**src/rtl/mips_ctrl_pkg.sv**
```systemverilog
// Shared encodings for the pipelined MIPS main control: opcodes, ALUOp classes,
// branch codes and control-bundle field widths.
package mips_ctrl_pkg;

  localparam logic [5:0] OpRtype    = 6'b000000;
  localparam logic [5:0] OpSpecial2 = 6'b011100;
  localparam logic [5:0] OpSpecial3 = 6'b011111;
  localparam logic [5:0] OpLw       = 6'b100011;
  localparam logic [5:0] OpSw       = 6'b101011;
  localparam logic [5:0] OpBeq      = 6'b000100;
  localparam logic [5:0] OpBne      = 6'b000101;
  localparam logic [5:0] OpAddi     = 6'b001000;
  localparam logic [5:0] OpAndi     = 6'b001100;
  localparam logic [5:0] OpOri      = 6'b001101;
  localparam logic [5:0] OpSlti     = 6'b001010;

  localparam logic [2:0] AluAdd      = 3'b000;
  localparam logic [2:0] AluSub      = 3'b001;
  localparam logic [2:0] AluRtype    = 3'b010;
  localparam logic [2:0] AluAnd      = 3'b011;
  localparam logic [2:0] AluOr       = 3'b100;
  localparam logic [2:0] AluSlt      = 3'b101;
  localparam logic [2:0] AluSpecial2 = 3'b110;

  localparam int unsigned BranchW = 2;
  localparam logic [BranchW-1:0] BrNone = 2'b00;
  localparam logic [BranchW-1:0] BrEq   = 2'b01;
  localparam logic [BranchW-1:0] BrNe   = 2'b10;

endpackage

```
**src/rtl/ctrl_decoder.sv**
```systemverilog
// Combinational opcode decoder: maps the ID-stage opcode to the control bundle
// and flags opcodes it does not recognise.
module ctrl_decoder
  import mips_ctrl_pkg::*;
#(
  parameter int unsigned OP_W    = 6,
  parameter int unsigned ALUOP_W = 3
) (
  input  logic [OP_W-1:0]    op_i,
  output logic               reg_dst_o,
  output logic               alu_src_o,
  output logic [ALUOP_W-1:0] alu_op_o,
  output logic               mem_read_o,
  output logic               mem_write_o,
  output logic [BranchW-1:0] branch_o,
  output logic               mem_to_reg_o,
  output logic               reg_write_o,
  output logic               illegal_o
);

  always_comb begin
    reg_dst_o    = 1'b0;
    alu_src_o    = 1'b0;
    alu_op_o     = ALUOP_W'(AluAdd);
    mem_read_o   = 1'b0;
    mem_write_o  = 1'b0;
    branch_o     = BrNone;
    mem_to_reg_o = 1'b0;
    reg_write_o  = 1'b0;
    illegal_o    = 1'b0;
    case (op_i)
      OP_W'(OpRtype), OP_W'(OpSpecial3): begin
        reg_dst_o   = 1'b1;
        alu_op_o    = ALUOP_W'(AluRtype);
        reg_write_o = 1'b1;
      end
      OP_W'(OpSpecial2): begin
        reg_dst_o   = 1'b1;
        alu_op_o    = ALUOP_W'(AluSpecial2);
        reg_write_o = 1'b1;
      end
      OP_W'(OpLw): begin
        alu_src_o    = 1'b1;
        mem_read_o   = 1'b1;
        mem_to_reg_o = 1'b1;
        reg_write_o  = 1'b1;
      end
      OP_W'(OpSw): begin
        alu_src_o   = 1'b1;
        mem_write_o = 1'b1;
      end
      OP_W'(OpBeq): begin
        branch_o = BrEq;
        alu_op_o = ALUOP_W'(AluSub);
      end
      OP_W'(OpBne): begin
        branch_o = BrNe;
        alu_op_o = ALUOP_W'(AluSub);
      end
      OP_W'(OpAddi): begin
        alu_src_o   = 1'b1;
        reg_write_o = 1'b1;
      end
      OP_W'(OpAndi): begin
        alu_src_o   = 1'b1;
        reg_write_o = 1'b1;
        alu_op_o    = ALUOP_W'(AluAnd);
      end
      OP_W'(OpOri): begin
        alu_src_o   = 1'b1;
        reg_write_o = 1'b1;
        alu_op_o    = ALUOP_W'(AluOr);
      end
      OP_W'(OpSlti): begin
        alu_src_o   = 1'b1;
        reg_write_o = 1'b1;
        alu_op_o    = ALUOP_W'(AluSlt);
      end
      default: illegal_o = 1'b1;
    endcase
  end

endmodule

```
**src/rtl/pipe_control_unit.sv**
```systemverilog
// Pipelined main control: decodes in ID, carries the bundle through ID/EX, EX/MEM, MEM/WB.
// Load-use stall/bubble insertion is built only when HAZARD_DETECT_EN is defined.
module pipe_control_unit
  import mips_ctrl_pkg::*;
#(
  parameter int unsigned OP_W       = 6,
  parameter int unsigned ALUOP_W    = 3,
  parameter int unsigned REG_ADDR_W = 5
) (
  input  logic                  Clk,
  input  logic                  Rst,
  input  logic [OP_W-1:0]       Op,
  input  logic                  InstrValid,
  input  logic [REG_ADDR_W-1:0] Rs_ID,
  input  logic [REG_ADDR_W-1:0] Rt_ID,
  input  logic                  Flush,
  output logic                  RegDst_EX,
  output logic                  ALUSrc_EX,
  output logic [ALUOP_W-1:0]    ALUOp_EX,
  output logic [REG_ADDR_W-1:0] Rt_EX,
  output logic                  MemRead_MEM,
  output logic                  MemWrite_MEM,
  output logic [BranchW-1:0]    Branch_MEM,
  output logic                  MemtoReg_WB,
  output logic                  RegWrite_WB,
  output logic                  Stall,
  output logic                  IllegalOp
);

  logic                  dec_reg_dst, dec_alu_src, dec_mem_read, dec_mem_write;
  logic                  dec_mem_to_reg, dec_reg_write, dec_illegal;
  logic [ALUOP_W-1:0]    dec_alu_op;
  logic [BranchW-1:0]    dec_branch;

  ctrl_decoder #(
    .OP_W    (OP_W),
    .ALUOP_W (ALUOP_W)
  ) u_decoder (
    .op_i         (Op),
    .reg_dst_o    (dec_reg_dst),
    .alu_src_o    (dec_alu_src),
    .alu_op_o     (dec_alu_op),
    .mem_read_o   (dec_mem_read),
    .mem_write_o  (dec_mem_write),
    .branch_o     (dec_branch),
    .mem_to_reg_o (dec_mem_to_reg),
    .reg_write_o  (dec_reg_write),
    .illegal_o    (dec_illegal)
  );

  // ID/EX
  logic                  reg_dst_ex_d, reg_dst_ex_q, alu_src_ex_d, alu_src_ex_q;
  logic [ALUOP_W-1:0]    alu_op_ex_d, alu_op_ex_q;
  logic [REG_ADDR_W-1:0] rt_ex_d, rt_ex_q;
  logic                  mem_read_ex_d, mem_read_ex_q, mem_write_ex_d, mem_write_ex_q;
  logic [BranchW-1:0]    branch_ex_d, branch_ex_q;
  logic                  mem_to_reg_ex_d, mem_to_reg_ex_q, reg_write_ex_d, reg_write_ex_q;
  logic                  illegal_ex_d, illegal_ex_q;
  // EX/MEM
  logic                  mem_read_mem_d, mem_read_mem_q, mem_write_mem_d, mem_write_mem_q;
  logic [BranchW-1:0]    branch_mem_d, branch_mem_q;
  logic                  mem_to_reg_mem_d, mem_to_reg_mem_q, reg_write_mem_d, reg_write_mem_q;
  // MEM/WB
  logic                  mem_to_reg_wb_d, mem_to_reg_wb_q, reg_write_wb_d, reg_write_wb_q;

  logic load_use, id_kill;

`ifdef HAZARD_DETECT_EN
  // Flush outranks the hazard: the stalled instruction is being squashed anyway.
  always_comb begin
    load_use = !Rst && InstrValid && !Flush && mem_read_ex_q && (rt_ex_q != '0) &&
               ((rt_ex_q == Rs_ID) || (rt_ex_q == Rt_ID));
  end
`else
  logic unused_rs;
  assign unused_rs = ^Rs_ID;
  always_comb begin
    load_use = 1'b0;
  end
`endif

  always_comb begin
    id_kill          = !InstrValid || Flush || load_use;
    reg_dst_ex_d     = id_kill ? 1'b0 : dec_reg_dst;
    alu_src_ex_d     = id_kill ? 1'b0 : dec_alu_src;
    alu_op_ex_d      = id_kill ? '0   : dec_alu_op;
    rt_ex_d          = id_kill ? '0   : Rt_ID;
    mem_read_ex_d    = id_kill ? 1'b0 : dec_mem_read;
    mem_write_ex_d   = id_kill ? 1'b0 : dec_mem_write;
    branch_ex_d      = id_kill ? '0   : dec_branch;
    mem_to_reg_ex_d  = id_kill ? 1'b0 : dec_mem_to_reg;
    reg_write_ex_d   = id_kill ? 1'b0 : dec_reg_write;
    illegal_ex_d     = !id_kill && dec_illegal;
    mem_read_mem_d   = mem_read_ex_q;
    mem_write_mem_d  = mem_write_ex_q;
    branch_mem_d     = branch_ex_q;
    mem_to_reg_mem_d = mem_to_reg_ex_q;
    reg_write_mem_d  = reg_write_ex_q;
    mem_to_reg_wb_d  = mem_to_reg_mem_q;
    reg_write_wb_d   = reg_write_mem_q;
  end

  always_ff @(posedge Clk) begin
    if (Rst) begin
      reg_dst_ex_q     <= 1'b0;
      alu_src_ex_q     <= 1'b0;
      alu_op_ex_q      <= '0;
      rt_ex_q          <= '0;
      mem_read_ex_q    <= 1'b0;
      mem_write_ex_q   <= 1'b0;
      branch_ex_q      <= '0;
      mem_to_reg_ex_q  <= 1'b0;
      reg_write_ex_q   <= 1'b0;
      illegal_ex_q     <= 1'b0;
      mem_read_mem_q   <= 1'b0;
      mem_write_mem_q  <= 1'b0;
      branch_mem_q     <= '0;
      mem_to_reg_mem_q <= 1'b0;
      reg_write_mem_q  <= 1'b0;
      mem_to_reg_wb_q  <= 1'b0;
      reg_write_wb_q   <= 1'b0;
    end else begin
      reg_dst_ex_q     <= reg_dst_ex_d;
      alu_src_ex_q     <= alu_src_ex_d;
      alu_op_ex_q      <= alu_op_ex_d;
      rt_ex_q          <= rt_ex_d;
      mem_read_ex_q    <= mem_read_ex_d;
      mem_write_ex_q   <= mem_write_ex_d;
      branch_ex_q      <= branch_ex_d;
      mem_to_reg_ex_q  <= mem_to_reg_ex_d;
      reg_write_ex_q   <= reg_write_ex_d;
      illegal_ex_q     <= illegal_ex_d;
      mem_read_mem_q   <= mem_read_mem_d;
      mem_write_mem_q  <= mem_write_mem_d;
      branch_mem_q     <= branch_mem_d;
      mem_to_reg_mem_q <= mem_to_reg_mem_d;
      reg_write_mem_q  <= reg_write_mem_d;
      mem_to_reg_wb_q  <= mem_to_reg_wb_d;
      reg_write_wb_q   <= reg_write_wb_d;
    end
  end

  always_comb begin
    RegDst_EX    = reg_dst_ex_q;
    ALUSrc_EX    = alu_src_ex_q;
    ALUOp_EX     = alu_op_ex_q;
    Rt_EX        = rt_ex_q;
    IllegalOp    = illegal_ex_q;
    MemRead_MEM  = mem_read_mem_q;
    MemWrite_MEM = mem_write_mem_q;
    Branch_MEM   = branch_mem_q;
    MemtoReg_WB  = mem_to_reg_wb_q;
    RegWrite_WB  = reg_write_wb_q;
    Stall        = load_use;
  end

endmodule
```
**config.mk**
```make
export PLATFORM = asap7
export DESIGN_NAME = pipe_control_unit
export DESIGN_NICKNAME = d
export VERILOG_FILES = /design/src/rtl/mips_ctrl_pkg.sv /design/src/rtl/ctrl_decoder.sv /design/src/rtl/pipe_control_unit.sv
export SDC_FILE = /design/constraint.sdc
export NUM_CORES = 1
export LEC_CHECK = 0
export ABC_AREA = 1
export BUFFER_PORTS_ARGS = -buffer_cell BUFx2_ASAP7_75t_R
export CAP_MARGIN = 0
export CORE_MARGIN = 3
export CORE_UTILIZATION = 54
export CORNER = TC
export DETAILED_ROUTE_END_ITERATION = 10
export PLACE_DENSITY_LB_ADDON = 0.1
export SETUP_SLACK_MARGIN = 20.0
export SLEW_MARGIN = 0
export SYNTH_ARGS = -nofsm -noshare
export SYNTH_HDL_FRONTEND = slang
export SYNTH_SLANG_ARGS = --single-unit
```
**constraint.sdc**
```tcl
# times in ps, capacitances in fF
create_clock -name Clk -period 240 [get_ports Clk]
set_input_delay 12 -clock Clk [delete_from_list [all_inputs] [get_ports Clk]]
set_output_delay 12 -clock Clk [all_outputs]
set_load 1 [all_outputs]
```
== Word level (Yosys, flattened, before mapping) ==
Cells that the tools add are included.
Storage, ports and cells
  register bits after elaboration: 23
  bits of input ports: 20
  output and inout bits: 18
  word-level logic and storage cells: 45
Operators by class
  equality and inequality tests: 10
  mux-type cells: 8
  reduce and logical (&&, ||, !) cells: 12
Operator list (count)
  $eq A6 B4 Y1 const B: 4
  $pmux W3 S6: 1
  $eq A6 B3 Y1 const B: 2
  $eq A6 B5 Y1 const B: 2
  $eq A6 B6 Y1 const B: 2
  $reduce_or A11 Y1: 1
  $reduce_or A8 Y1: 1
  $logic_not A6 Y1: 1
  $mux W1: 6
  $reduce_or A2 Y1: 3
  $reduce_or A6 Y1: 1
  $pmux W2 S2: 1
  $reduce_or A3 Y1: 1
  $logic_not A1 Y1: 2
  $logic_and A1 B1 Y1: 1
  $logic_or A1 B1 Y1: 1

== Depth between registers and ports, before layout ==
Gate-level depths: netlist of the first run.
  depth in word-level cells: 4
  depth in mapped cells: 7
  gate-level depth less buffers: 7

== Hierarchy ==
A second synthesis of the first run with hierarchy kept.
Unflattened totals
  cells, all modules: 140
  area total of the unflattened synthesis: 17.481 um^2
By module, submodules not included
  pipe_control_unit: times used 1, cells an instance 92, area each 13.137 um^2
  ctrl_decoder: times used 1, cells an instance 48, area each 4.345 um^2

== Worst setup path before layout of the first run ==
Ideal clock, no wire load.
  kind: input-to-reg
  from: in Rst
  to: reg reg_write_ex_q
  setup time: 20.7 ps
  data arrival time: 135.2 ps
  slack: 84.1 ps
  stages: 4
  path buffers: 1
  cell sequence: BUFx6f > OR3x2 > OR4x1 > NAND2x1
Between the ends
  word-level cells in the longest chain between the ends: 1
RTL lines
  from (decl): RTL line pipe_control_unit.sv:11  | input logic Rst,
  $reduce_or A2 Y1 (no source line)
  to (signal assigned): RTL line pipe_control_unit.sv:131  | reg_write_ex_q <= reg_write_ex_d;
  to (decl): RTL line pipe_control_unit.sv:57  | logic mem_to_reg_ex_d, mem_to_reg_ex_q, reg_write_ex_d, reg_write_ex_q;
Every way passes these cells.
A chain may end at the register's enable or synchronous reset.

== Worst setup path in the final report of the first run ==
  from: in Op[2]
  to: reg alu_src_ex_q (netlist: ALUSrc_EX)
Between the ends
  word-level cells in the longest chain between the ends: 3
RTL lines
  from (decl): RTL line pipe_control_unit.sv:12  | input logic [OP_W-1:0] Op,
  $eq A6 B6 Y1 / $eq A6 B4 Y1 (equally long branches): RTL line ctrl_decoder.sv:31  | case (op_i)
  $reduce_or A6 Y1 (no source line) *
  $mux W1 *: RTL line ctrl_decoder.sv:31
  to (signal assigned): RTL line pipe_control_unit.sv:124  | alu_src_ex_q <= alu_src_ex_d;
  to (decl): RTL line pipe_control_unit.sv:52  | logic reg_dst_ex_d, reg_dst_ex_q, alu_src_ex_d, alu_src_ex_q;
Mark *: on every way between the ends. The rest lies on a longest branch, timed or not.

==> summary.txt, run 1 <==
Outcome
  • Run status: complete, no violations

Drt
  • Vias post-DR: 934
  • First DRT Iteration DRCs: 11
  • Avg WL per Cell: 1.33 µm
  • Drt drc: 0
  • Final ANT Viol Nets: 0
  • DRT Wirelength: 269 µm
  • First-pass DRT Iterations: 2
  • Avg Vias per Cell: 4.62

Critical path
  • Worst r2r path cells: 1
  • Worst R2R End: MemtoReg_WB
  • Nature of the critical path startpoint: primary input
  • R2r startpoint: mem_to_reg_mem_q
  • Crit. End Element: flop
  • R2R setup slack: 155 ps
  • Critical Path AT: 195 ps
  • Critical setup path kind: in -> reg
  • Critical Path RT: 277 ps
  • Worst Path Max Fanout: 5

Clocking
  • Root buffer selected by CTS: BUFx2
  • CTS sink cnt: 23
  • Post-CTS setup buffer count: 0
  • Total CTS buffers: 3
  • Worst skew pair latency: 47 ps
  • Clock slew at reported path FFs: 38 ps
  • Bufs on Longest Clock Path: 2
  • PostCTS Resize Cnt: 0
  • CTS tree: done
  • CTS HTree Levels: 1
  • Hold_buf cts: 19

Yosys
  • Post-Syn Area: 14.5 µm²
  • Ys Warns: 1
  • Synth Register Bits: 23
  • Avg Cell Area, Syn: 0.125 µm²
  • Distinct cell type count after synthesis: 21
  • Post-synthesis cell count: 116
  • Syn Nets: 136
  • Sequential share of the synthesized area: 0.462

Timing
  • Final Setup Violations: 0
  • Fin crit share: 0.660
  • Clock Skews: 2.71 ps
  • Crit path time final: 158 ps
  • Setup tns final: 0 ps
  • Final hold vios: 0
  • Worst slew margin relative to its limit: 0.878
  • Max Slew Vio Count: 0
  • Slew @ Worst Pin: 39.1 ps
  • Max Fclk: 6320 MHz
  • RSZ-0062 raised after global routing: false

Min path
  • Hold Crit Endpoint: mem_write_ex_q
  • Worst hold stages: 4
  • Worst hold path class: in -> reg
  • Hold Crit Start: InstrValid

Global routing
  • Vias in the first global route: 942
  • GRT Overall Usage: 0.0276
  • First-pass GRT wire length: 426 µm
  • Largest net degree at the start of global routing: 14
  • GR Overflow Total: 0

Final layout
  • Finished Core Util: 0.767
  • Cell area after layout: 19.1 µm²
  • Commonest non-fill, non-tap cell in the layout: BUFx2
  • Most frequent cells in the layout: 53 x BUFx2, 26 x INVx1, 23 x DFFHQNx1, 16 x NOR2x1, 13 x NAND2x1
  • NumNets Final: 187
  • # diodes: 0
  • Share of cells above drive strength 1: 0.434
  • Area grow syn2layout: 31.7%

Floorplan
  • Die area: 125 µm²
  • Row Count: 18
  • Die Height: 11.2 µm
  • Ports: 38
  • Initial Util: 0.582
  • Core Region: 24.9 µm²
  • Die W: 11.2 µm

Pwr
  • Power Dens Cells: 10600 nW/µm²
  • Peak VDD IR: 0.00634 V
  • Tot Pwr: 203 µW
  • Leak pwr: 16.4 nW

Placement
  • Post-DP Area: 17.3 µm²
  • IO Port Bufs: 31
  • Final HPWL DP: 228 µm
  • Gpl congestion: 0.492

Flow run
  • Max Cap Viol: 0
==> cell usage after synthesis <==
library cell	instances	area (µm²)
INVx1	26	1.14
OA21x2	1	0.102
AND2x2	9	0.787
NOR2x1	16	1.40
OR3x2	1	0.102
OAI21x1	3	0.350
NAND2x1	13	1.14
AND3x1	3	0.262
BUFx2	1	0.0729
NAND3x1	2	0.321
TIELOx1	1	0.0437
OR3x1	1	0.0875
DFFHQNx1	23	6.71
OR4x1	2	0.204
BUFx6f	3	0.437
NOR2x2	2	0.292
NOR3x1	3	0.481
NAND2x2	2	0.292
INVx2	2	0.117
INVx3	1	0.0729
AOI21x1	1	0.117
==> how the worst max path moves through the flow <==
| stage | from | depth (start not counted) | to | slack [ps] |
|---|---|---|---|---|
| detailed placement | Op[2] | 8 | reg_write_ex_q | 55 |
| CTS | Op[2] | 10 | ALUSrc_EX | 81 |
| finish | Op[2] | 10 | ALUSrc_EX | 82 |
| floorplan | Rst | 4 | reg_write_ex_q | 84 |
| global placement | Op[2] | 8 | reg_write_ex_q | 59 |
| global route | Op[2] | 10 | ALUSrc_EX | 74 |
==> power breakdown <==
group | internal (mW) | switching, mW
clock | 0.0304 | 0.0327
sequential | 0.114 | 0.000337
combinational | 0.0117 | 0.0138
total | 0.156 | 0.0468
==> cells by family (layout without fill, tap and decap cells) <==
kind of cell           Yosys count  in the layout  share of synthesized area
buffers and inverters           33             83                      0.127
AO/OA/AOI/OAI                    5              5                     0.0392
flip-flops                      23             23                      0.462
other                            1              1                    0.00301
AND/OR/NAND/NOR                 54             54                      0.369
==> metrics by stage <==
stage | hold slack (ps) | std cells | worst slack (ps)
2_1_floorplan | 19.0 | 116 | 84.1
3_3_place_gp | 35.9 | 179 | 58.8
3_5_place_dp | 36.2 | 179 | 55.3
4_1_cts | 1.41 | 202 | 81.3
5_1_grt | 2.35 | 202 | 74.2
6_report | 2.81 | 202 | 81.7
==> metal layers <==
layer	wire (µm)	global-route usage
M2	95	0.0470
M3	111	0.0526
M4	39	0.0193
M5	21	0.0175
M6	0	0
M7	0	0
==> area by class of cell <==
cell class	instances	area, µm²
sequential	23	6.71
clock buffer	4	0.423
fill	131	5.80
multi-input combinational	59	5.93
tap	36	1.05
tie	1	0.0437
timing repair buffer	50	3.65
inverter	29	1.33
==> registers in the layout, summed over array words and instances, names as in the netlist <==
| name | cells |
|---|---|
| reg_write_ex_q | 1 |
| Rt_EX | 5 |
| RegDst_EX | 1 |
| reg_write_mem_q | 1 |
| mem_write_ex_q | 1 |
| ALUOp_EX | 3 |
| MemtoReg_WB | 1 |
| ALUSrc_EX | 1 |
| mem_to_reg_mem_q | 1 |
| Branch_MEM | 2 |
| branch_ex_q | 2 |
| mem_to_reg_ex_q | 1 |
| IllegalOp | 1 |
| MemWrite_MEM | 1 |
| RegWrite_WB | 1 |
==> worst max-delay path, stage by stage <==
cell and delay [ps]:
BUFx2 15, BUFx2 28, INVx2 17, NAND2x2 13, NOR3x1 24, NOR2x2 18, NAND2x1 22, INVx1 14
AOI21x1 12, BUFx2 19
(Power assumes the default switching activity.)
==> run 2, diff against run 1 <==
--- a/config.mk
+++ b/config.mk
@@ -9,7 +9,7 @@
 export BUFFER_PORTS_ARGS = -buffer_cell BUFx2_ASAP7_75t_R
 export CAP_MARGIN = 0
 export CORE_MARGIN = 3
-export CORE_UTILIZATION = 54
+export CORE_UTILIZATION = 45
 export CORNER = TC
 export DETAILED_ROUTE_END_ITERATION = 10
 export PLACE_DENSITY_LB_ADDON = 0.1
==> constraint.sdc (replaced) <==
# times in ps, capacitances in fF
create_clock -name Clk -period 130 [get_ports Clk]
set_input_delay 6.5 -clock Clk [delete_from_list [all_inputs] [get_ports Clk]]
set_output_delay 6.5 -clock Clk [all_outputs]
set_load 1 [all_outputs]
==> summary.txt, run 2 (synthesis gave the netlist of run 1 again) <==
Outcome
  • Run status: complete, but fails checks
  • Failing checks: negative hold slack, negative setup slack

Critical path
  • Crit. End Element: output port
  • Critical Path RT: 124 ps
  • Critical Path AT: 137 ps
  • Nature of the critical path startpoint: flop
  • Worst Path Max Fanout: 2
  • Critical setup path kind: reg -> out

Min path
  • Worst hold path class: in -> reg

Clocking
  • Bufs on Longest Clock Path: 2
  • Root buffer selected by CTS: BUFx2
  • Total CTS buffers: 3
  • CTS sink cnt: 23
  • Clock slew at reported path FFs: 37 ps
  • CTS HTree Levels: 1
  • Worst skew pair latency: 48 ps
  • CTS tree: done

Final layout
  • Most frequent cells in the layout: 34 x BUFx3, 28 x BUFx2, 24 x INVx1, 23 x DFFHQNx1, 15 x NOR2x1
  • Non-filler instance count after layout: 217
  • Multi-input combinational cell area: 6.24 µm²
  • NumNets Final: 198
  • Commonest non-fill, non-tap cell in the layout: BUFx3
  • Cell area after layout: 21.0 µm²
  • Fillers: 177
  • # diodes: 0
  • Number of flip-flops in the largest register: 5
  • Register area: 6.71 µm²
  • Area grow syn2layout: 44.5%
  • Share of cells above drive strength 1: 0.497

Floorplan
  • Die Height: 11.7 µm
  • Die W: 11.7 µm
  • Die area: 136 µm²
  • Initial Util: 0.479
  • Core Region: 30.3 µm²
  • Row Count: 20
  • Ports: 38

Global routing
  • GR Overflow Total: 0
  • GRT Overall Usage: 0.0250
  • Vias in the first global route: 990
  • Largest net degree at the start of global routing: 14
  • First-pass GRT wire length: 421 µm

Placement
  • Final HPWL DP: 244 µm
  • IO Port Bufs: 31
  • Post-DP Area: 18.6 µm²
  • Gpl congestion: 0.460
  • Inst Count DP: 193

Timing
  • Max Slew Vio Count: 0
  • Worst hold slack: -1.55 ps
  • Fin crit share: 1.10
  • Crit path time final: 143 ps
  • RSZ-0062 raised after global routing: true
  • Slew @ Worst Pin: 37.2 ps
  • Final Setup Violations: 17
  • Worst slew margin relative to its limit: 0.884
  • Max Fclk: 6980 MHz
  • Final Worst Setup Slack: -13.2 ps
  • Clock Skews: 0.343 ps
  • Final hold vios: 2

Drt
  • First-pass DRT Iterations: 2
  • WL M2: 88 µm
  • Avg Vias per Cell: 4.41
  • Avg WL per Cell: 1.26 µm
  • Final ANT Viol Nets: 0
  • M3 WL: 120 µm
  • Drt drc: 0
  • Vias post-DR: 957
  • Top sig layer: M5
  • DRT Wirelength: 273 µm
  • M4 WL: 43 µm
  • First DRT Iteration DRCs: 5

Flow run
  • Max Cap Viol: 0

Pwr
  • Peak VDD IR: 0.0121 V
  • Leak pwr: 19.9 nW
  • Power Dens Cells: 18300 nW/µm²
-- run 2: cell count changes in the layout (fill, tap and decap cells not counted), moves of 2 or more --
cell	before	now
INVx1	26	24
BUFx3	0	34
BUFx4f	0	2
BUFx2	53	28
-- run 2: worst max-delay path: stages, from the launching register on --
cell and delay [ps]:
DFFHQNx1 60, INVx1 12, BUFx3 18
-- run 2: timing repair --
action	in CTS	in global routing
endpoints found under the setup margin	18	26
resized for setup	20	6
hold buffers	15	2
pin swaps	13	14
setup buffers	1	2
endpoints found under the hold margin	18	3
-- run 2: power by group --
part	internal, mW	leakage (nW)	switching, mW
Clock	0.0561	0.512	0.0596
Combinational	0.0290	14.3	0.0284
Sequential	0.210	5.05	0.000613
-- run 2: path summary, 6_finish.rpt --
path	start	end	slack, ps	cells after the start
setup / recovery	mem_to_reg_mem_q	MemRead_MEM	-13	2
hold / removal	Flush	reg_write_ex_q	-2	5
setup reg to reg	mem_to_reg_mem_q	MemtoReg_WB	29	2
hold reg to reg	branch_ex_q[0]	Branch_MEM[0]	47	1
-- run 2: final cells by class --
cell class	instances	area share
tie cells	1	0.00208
clock buffers	4	0.0202
multi-input cells	59	0.297
well taps	40	0.0556
inverters	29	0.0653
flip-flops and latches	23	0.320
repair buffers	61	0.240
-- run 2: per-stage QoR --
step / TNS (ps) / hold slack (ps) / util / total power, mW / worst slack [ps]
final: -121 / -1.55 / 0.692 / 0.384 / -13.2
after CTS: -162 / -1.79 / 0.677 / 0.384 / -15.6
after global routing: -229 / -0.599 / 0.692 / 0.393 / -20.8
after detailed placement: -378 / 30.7 / 0.615 / 0.267 / -37.4
after floorplan: -118 / 13.5 / - / 0.252 / -15.1
after global placement: -352 / 30.4 / 0.615 / 0.267 / -34.1
-- run 2: routing by layer --
| layer | global-route usage | up-vias |
|---|---|---|
| M7 | 0 | - |
| M6 | 0 | 0 |
| M5 | 0.0180 | 0 |
| M4 | 0.0199 | 13 |
| M3 | 0.0478 | 41 |
| M2 | 0.0385 | 451 |
| M1 | - | 452 |
==> run 3, diff against run 2 <==
--- a/config.mk
+++ b/config.mk
@@ -14,6 +14,7 @@
 export DETAILED_ROUTE_END_ITERATION = 10
 export PLACE_DENSITY_LB_ADDON = 0.1
 export SETUP_SLACK_MARGIN = 20.0
+export SKIP_CTS_REPAIR_TIMING = 1
 export SLEW_MARGIN = 0
 export SYNTH_ARGS = -nofsm -noshare
 export SYNTH_HDL_FRONTEND = slang
==> summary.txt, run 3 (synthesis gave the netlist of run 1 again) <==
Outcome
  • Run status: complete, but fails checks
  • Failing checks: negative hold slack, negative setup slack

Drt
  • First-pass DRT Iterations: 2
  • Final ANT Viol Nets: 0
  • M4 WL: 46 µm
  • M3 WL: 128 µm
  • Avg Vias per Cell: 4.47
  • Top sig layer: M5
  • DRT Wirelength: 282 µm
  • Vias post-DR: 971
  • First DRT Iteration DRCs: 5
  • WL M2: 86 µm
  • Drt drc: 0
  • Avg WL per Cell: 1.30 µm

Final layout
  • Multi-input combinational cell area: 6.36 µm²
  • Fillers: 178
  • Cell area after layout: 21.1 µm²
  • Register area: 6.71 µm²
  • # diodes: 0
  • Number of flip-flops in the largest register: 5
  • Share of cells above drive strength 1: 0.525
  • Commonest non-fill, non-tap cell in the layout: BUFx3
  • NumNets Final: 198
  • Non-filler instance count after layout: 217
  • Area grow syn2layout: 45.4%
  • Most frequent cells in the layout: 35 x BUFx3, 28 x BUFx2, 23 x DFFHQNx1, 21 x INVx1, 14 x NOR2x1

Critical path
  • Nature of the critical path startpoint: flop
  • Worst r2r path cells: 2
  • Critical Path AT: 137 ps
  • Worst R2R End: MemtoReg_WB
  • Crit. End Element: output port
  • Critical setup path kind: reg -> out
  • R2r startpoint: mem_to_reg_mem_q
  • Biggest cell delay along the critical path: 59 ps
  • Worst Path Max Fanout: 2
  • R2R setup slack: 29 ps
  • CP Cell Sequence: INVx1 -> BUFx3
  • Critical Path RT: 124 ps
  • Critical-path top delay cell: DFFHQNx1

Floorplan
  • Die area: 136 µm²
  • Row Count: 20
  • Initial Util: 0.479
  • Ports: 38
  • Core Region: 30.3 µm²
  • Die W: 11.7 µm
  • Die Height: 11.7 µm

Global routing
  • GRT Overall Usage: 0.0235
  • First-pass GRT wire length: 394 µm
  • Vias in the first global route: 895
  • Largest net degree at the start of global routing: 14
  • GR Overflow Total: 0

Pwr
  • Psw: 89.6 µW
  • Reg power frac: 0.547
  • Comb power frac: 0.153
  • Tot Pwr: 385 µW
  • Power Dens Cells: 18200 nW/µm²
  • P_int: 295 µW
  • Switching share of power: 0.233
  • Leak pwr: 20.1 nW
  • Clk network pwr share: 0.300
  • Peak VDD IR: 0.0124 V

Flow run
  • Max Cap Viol: 0

Clocking
  • Root buffer selected by CTS: BUFx2
  • Bufs on Longest Clock Path: 2
  • Total CTS buffers: 3
  • Clock slew at reported path FFs: 37 ps
  • Worst skew pair latency: 48 ps
  • CTS sink cnt: 23
  • CTS tree: done
  • CTS HTree Levels: 1

Timing
  • RSZ-0062 raised after global routing: true
  • Worst slew margin relative to its limit: 0.884
  • Final Worst Setup Slack: -13.0 ps
  • Max Fclk: 6990 MHz
  • Worst hold slack: -2.04 ps
  • Clock Skews: 0.478 ps
  • Final Setup Violations: 17
  • Final hold vios: 2
  • Max Slew Vio Count: 0
  • Crit path time final: 143 ps
  • Fin crit share: 1.10
  • Slew @ Worst Pin: 37.1 ps

Placement
  • Post-DP Area: 18.6 µm²
  • Inst Count DP: 193
  • Final HPWL DP: 244 µm
  • IO Port Bufs: 31
  • Gpl congestion: 0.460

Min path
  • Worst hold path class: in -> reg
  • Hold Crit Start: Flush
  • Worst hold stages: 5
  • Hold Crit Endpoint: reg_write_ex_q
-- run 3: worst max-delay path by stage --
| stage | startpoint | end | cells after the start | slack (ps) |
|---|---|---|---|---|
| finish | mem_to_reg_mem_q | MemRead_MEM | 2 | -13 |
| global route | mem_to_reg_mem_q | MemRead_MEM | 2 | -20 |
| CTS | mem_to_reg_mem_q | MemRead_MEM | 2 | -21 |
| detailed placement | Op[1] | IllegalOp | 7 | -37 |
| global placement | Op[3] | IllegalOp | 7 | -34 |
| floorplan | Rst | reg_write_ex_q | 6 | -15 |
-- run 3: layout make-up --
type                    count  area share
clock buffers               4      0.0200
flip-flops and latches     23       0.318
well taps                  40      0.0552
tie cells                   1     0.00207
multi-input cells          59       0.301
inverters                  29      0.0670
repair buffers             61       0.237
-- run 3: through the flow --
stage,util,setup TNS [ps],setup slack (ps)
finish,0.696,-121,-13.0
global route,0.696,-228,-20.5
global placement,0.615,-352,-34.1
CTS,0.629,-188,-20.7
detailed placement,0.615,-378,-37.4
floorplan,-,-118,-15.1
-- run 3: power groups by stage --
stage               clock network (mW)  logic [mW]  registers, mW
floorplan                            0      0.0322          0.220
global placement                     0      0.0462          0.220
detailed placement                   0      0.0468          0.220
CTS                              0.118      0.0468          0.211
global route                     0.122      0.0618          0.211
finish                           0.116      0.0588          0.211
-- run 3: worst max-delay path, delay by kind of cell (launching register included) --
kind     cells  cell delay, ps
buf+inv      2              30
flops        1              59
-- run 3: per-layer routing --
layer	vias up	global-route usage
M7	-	0
M1	452	-
M5	0	0.0186
M3	41	0.0403
M6	0	0
M2	465	0.0370
M4	13	0.0225
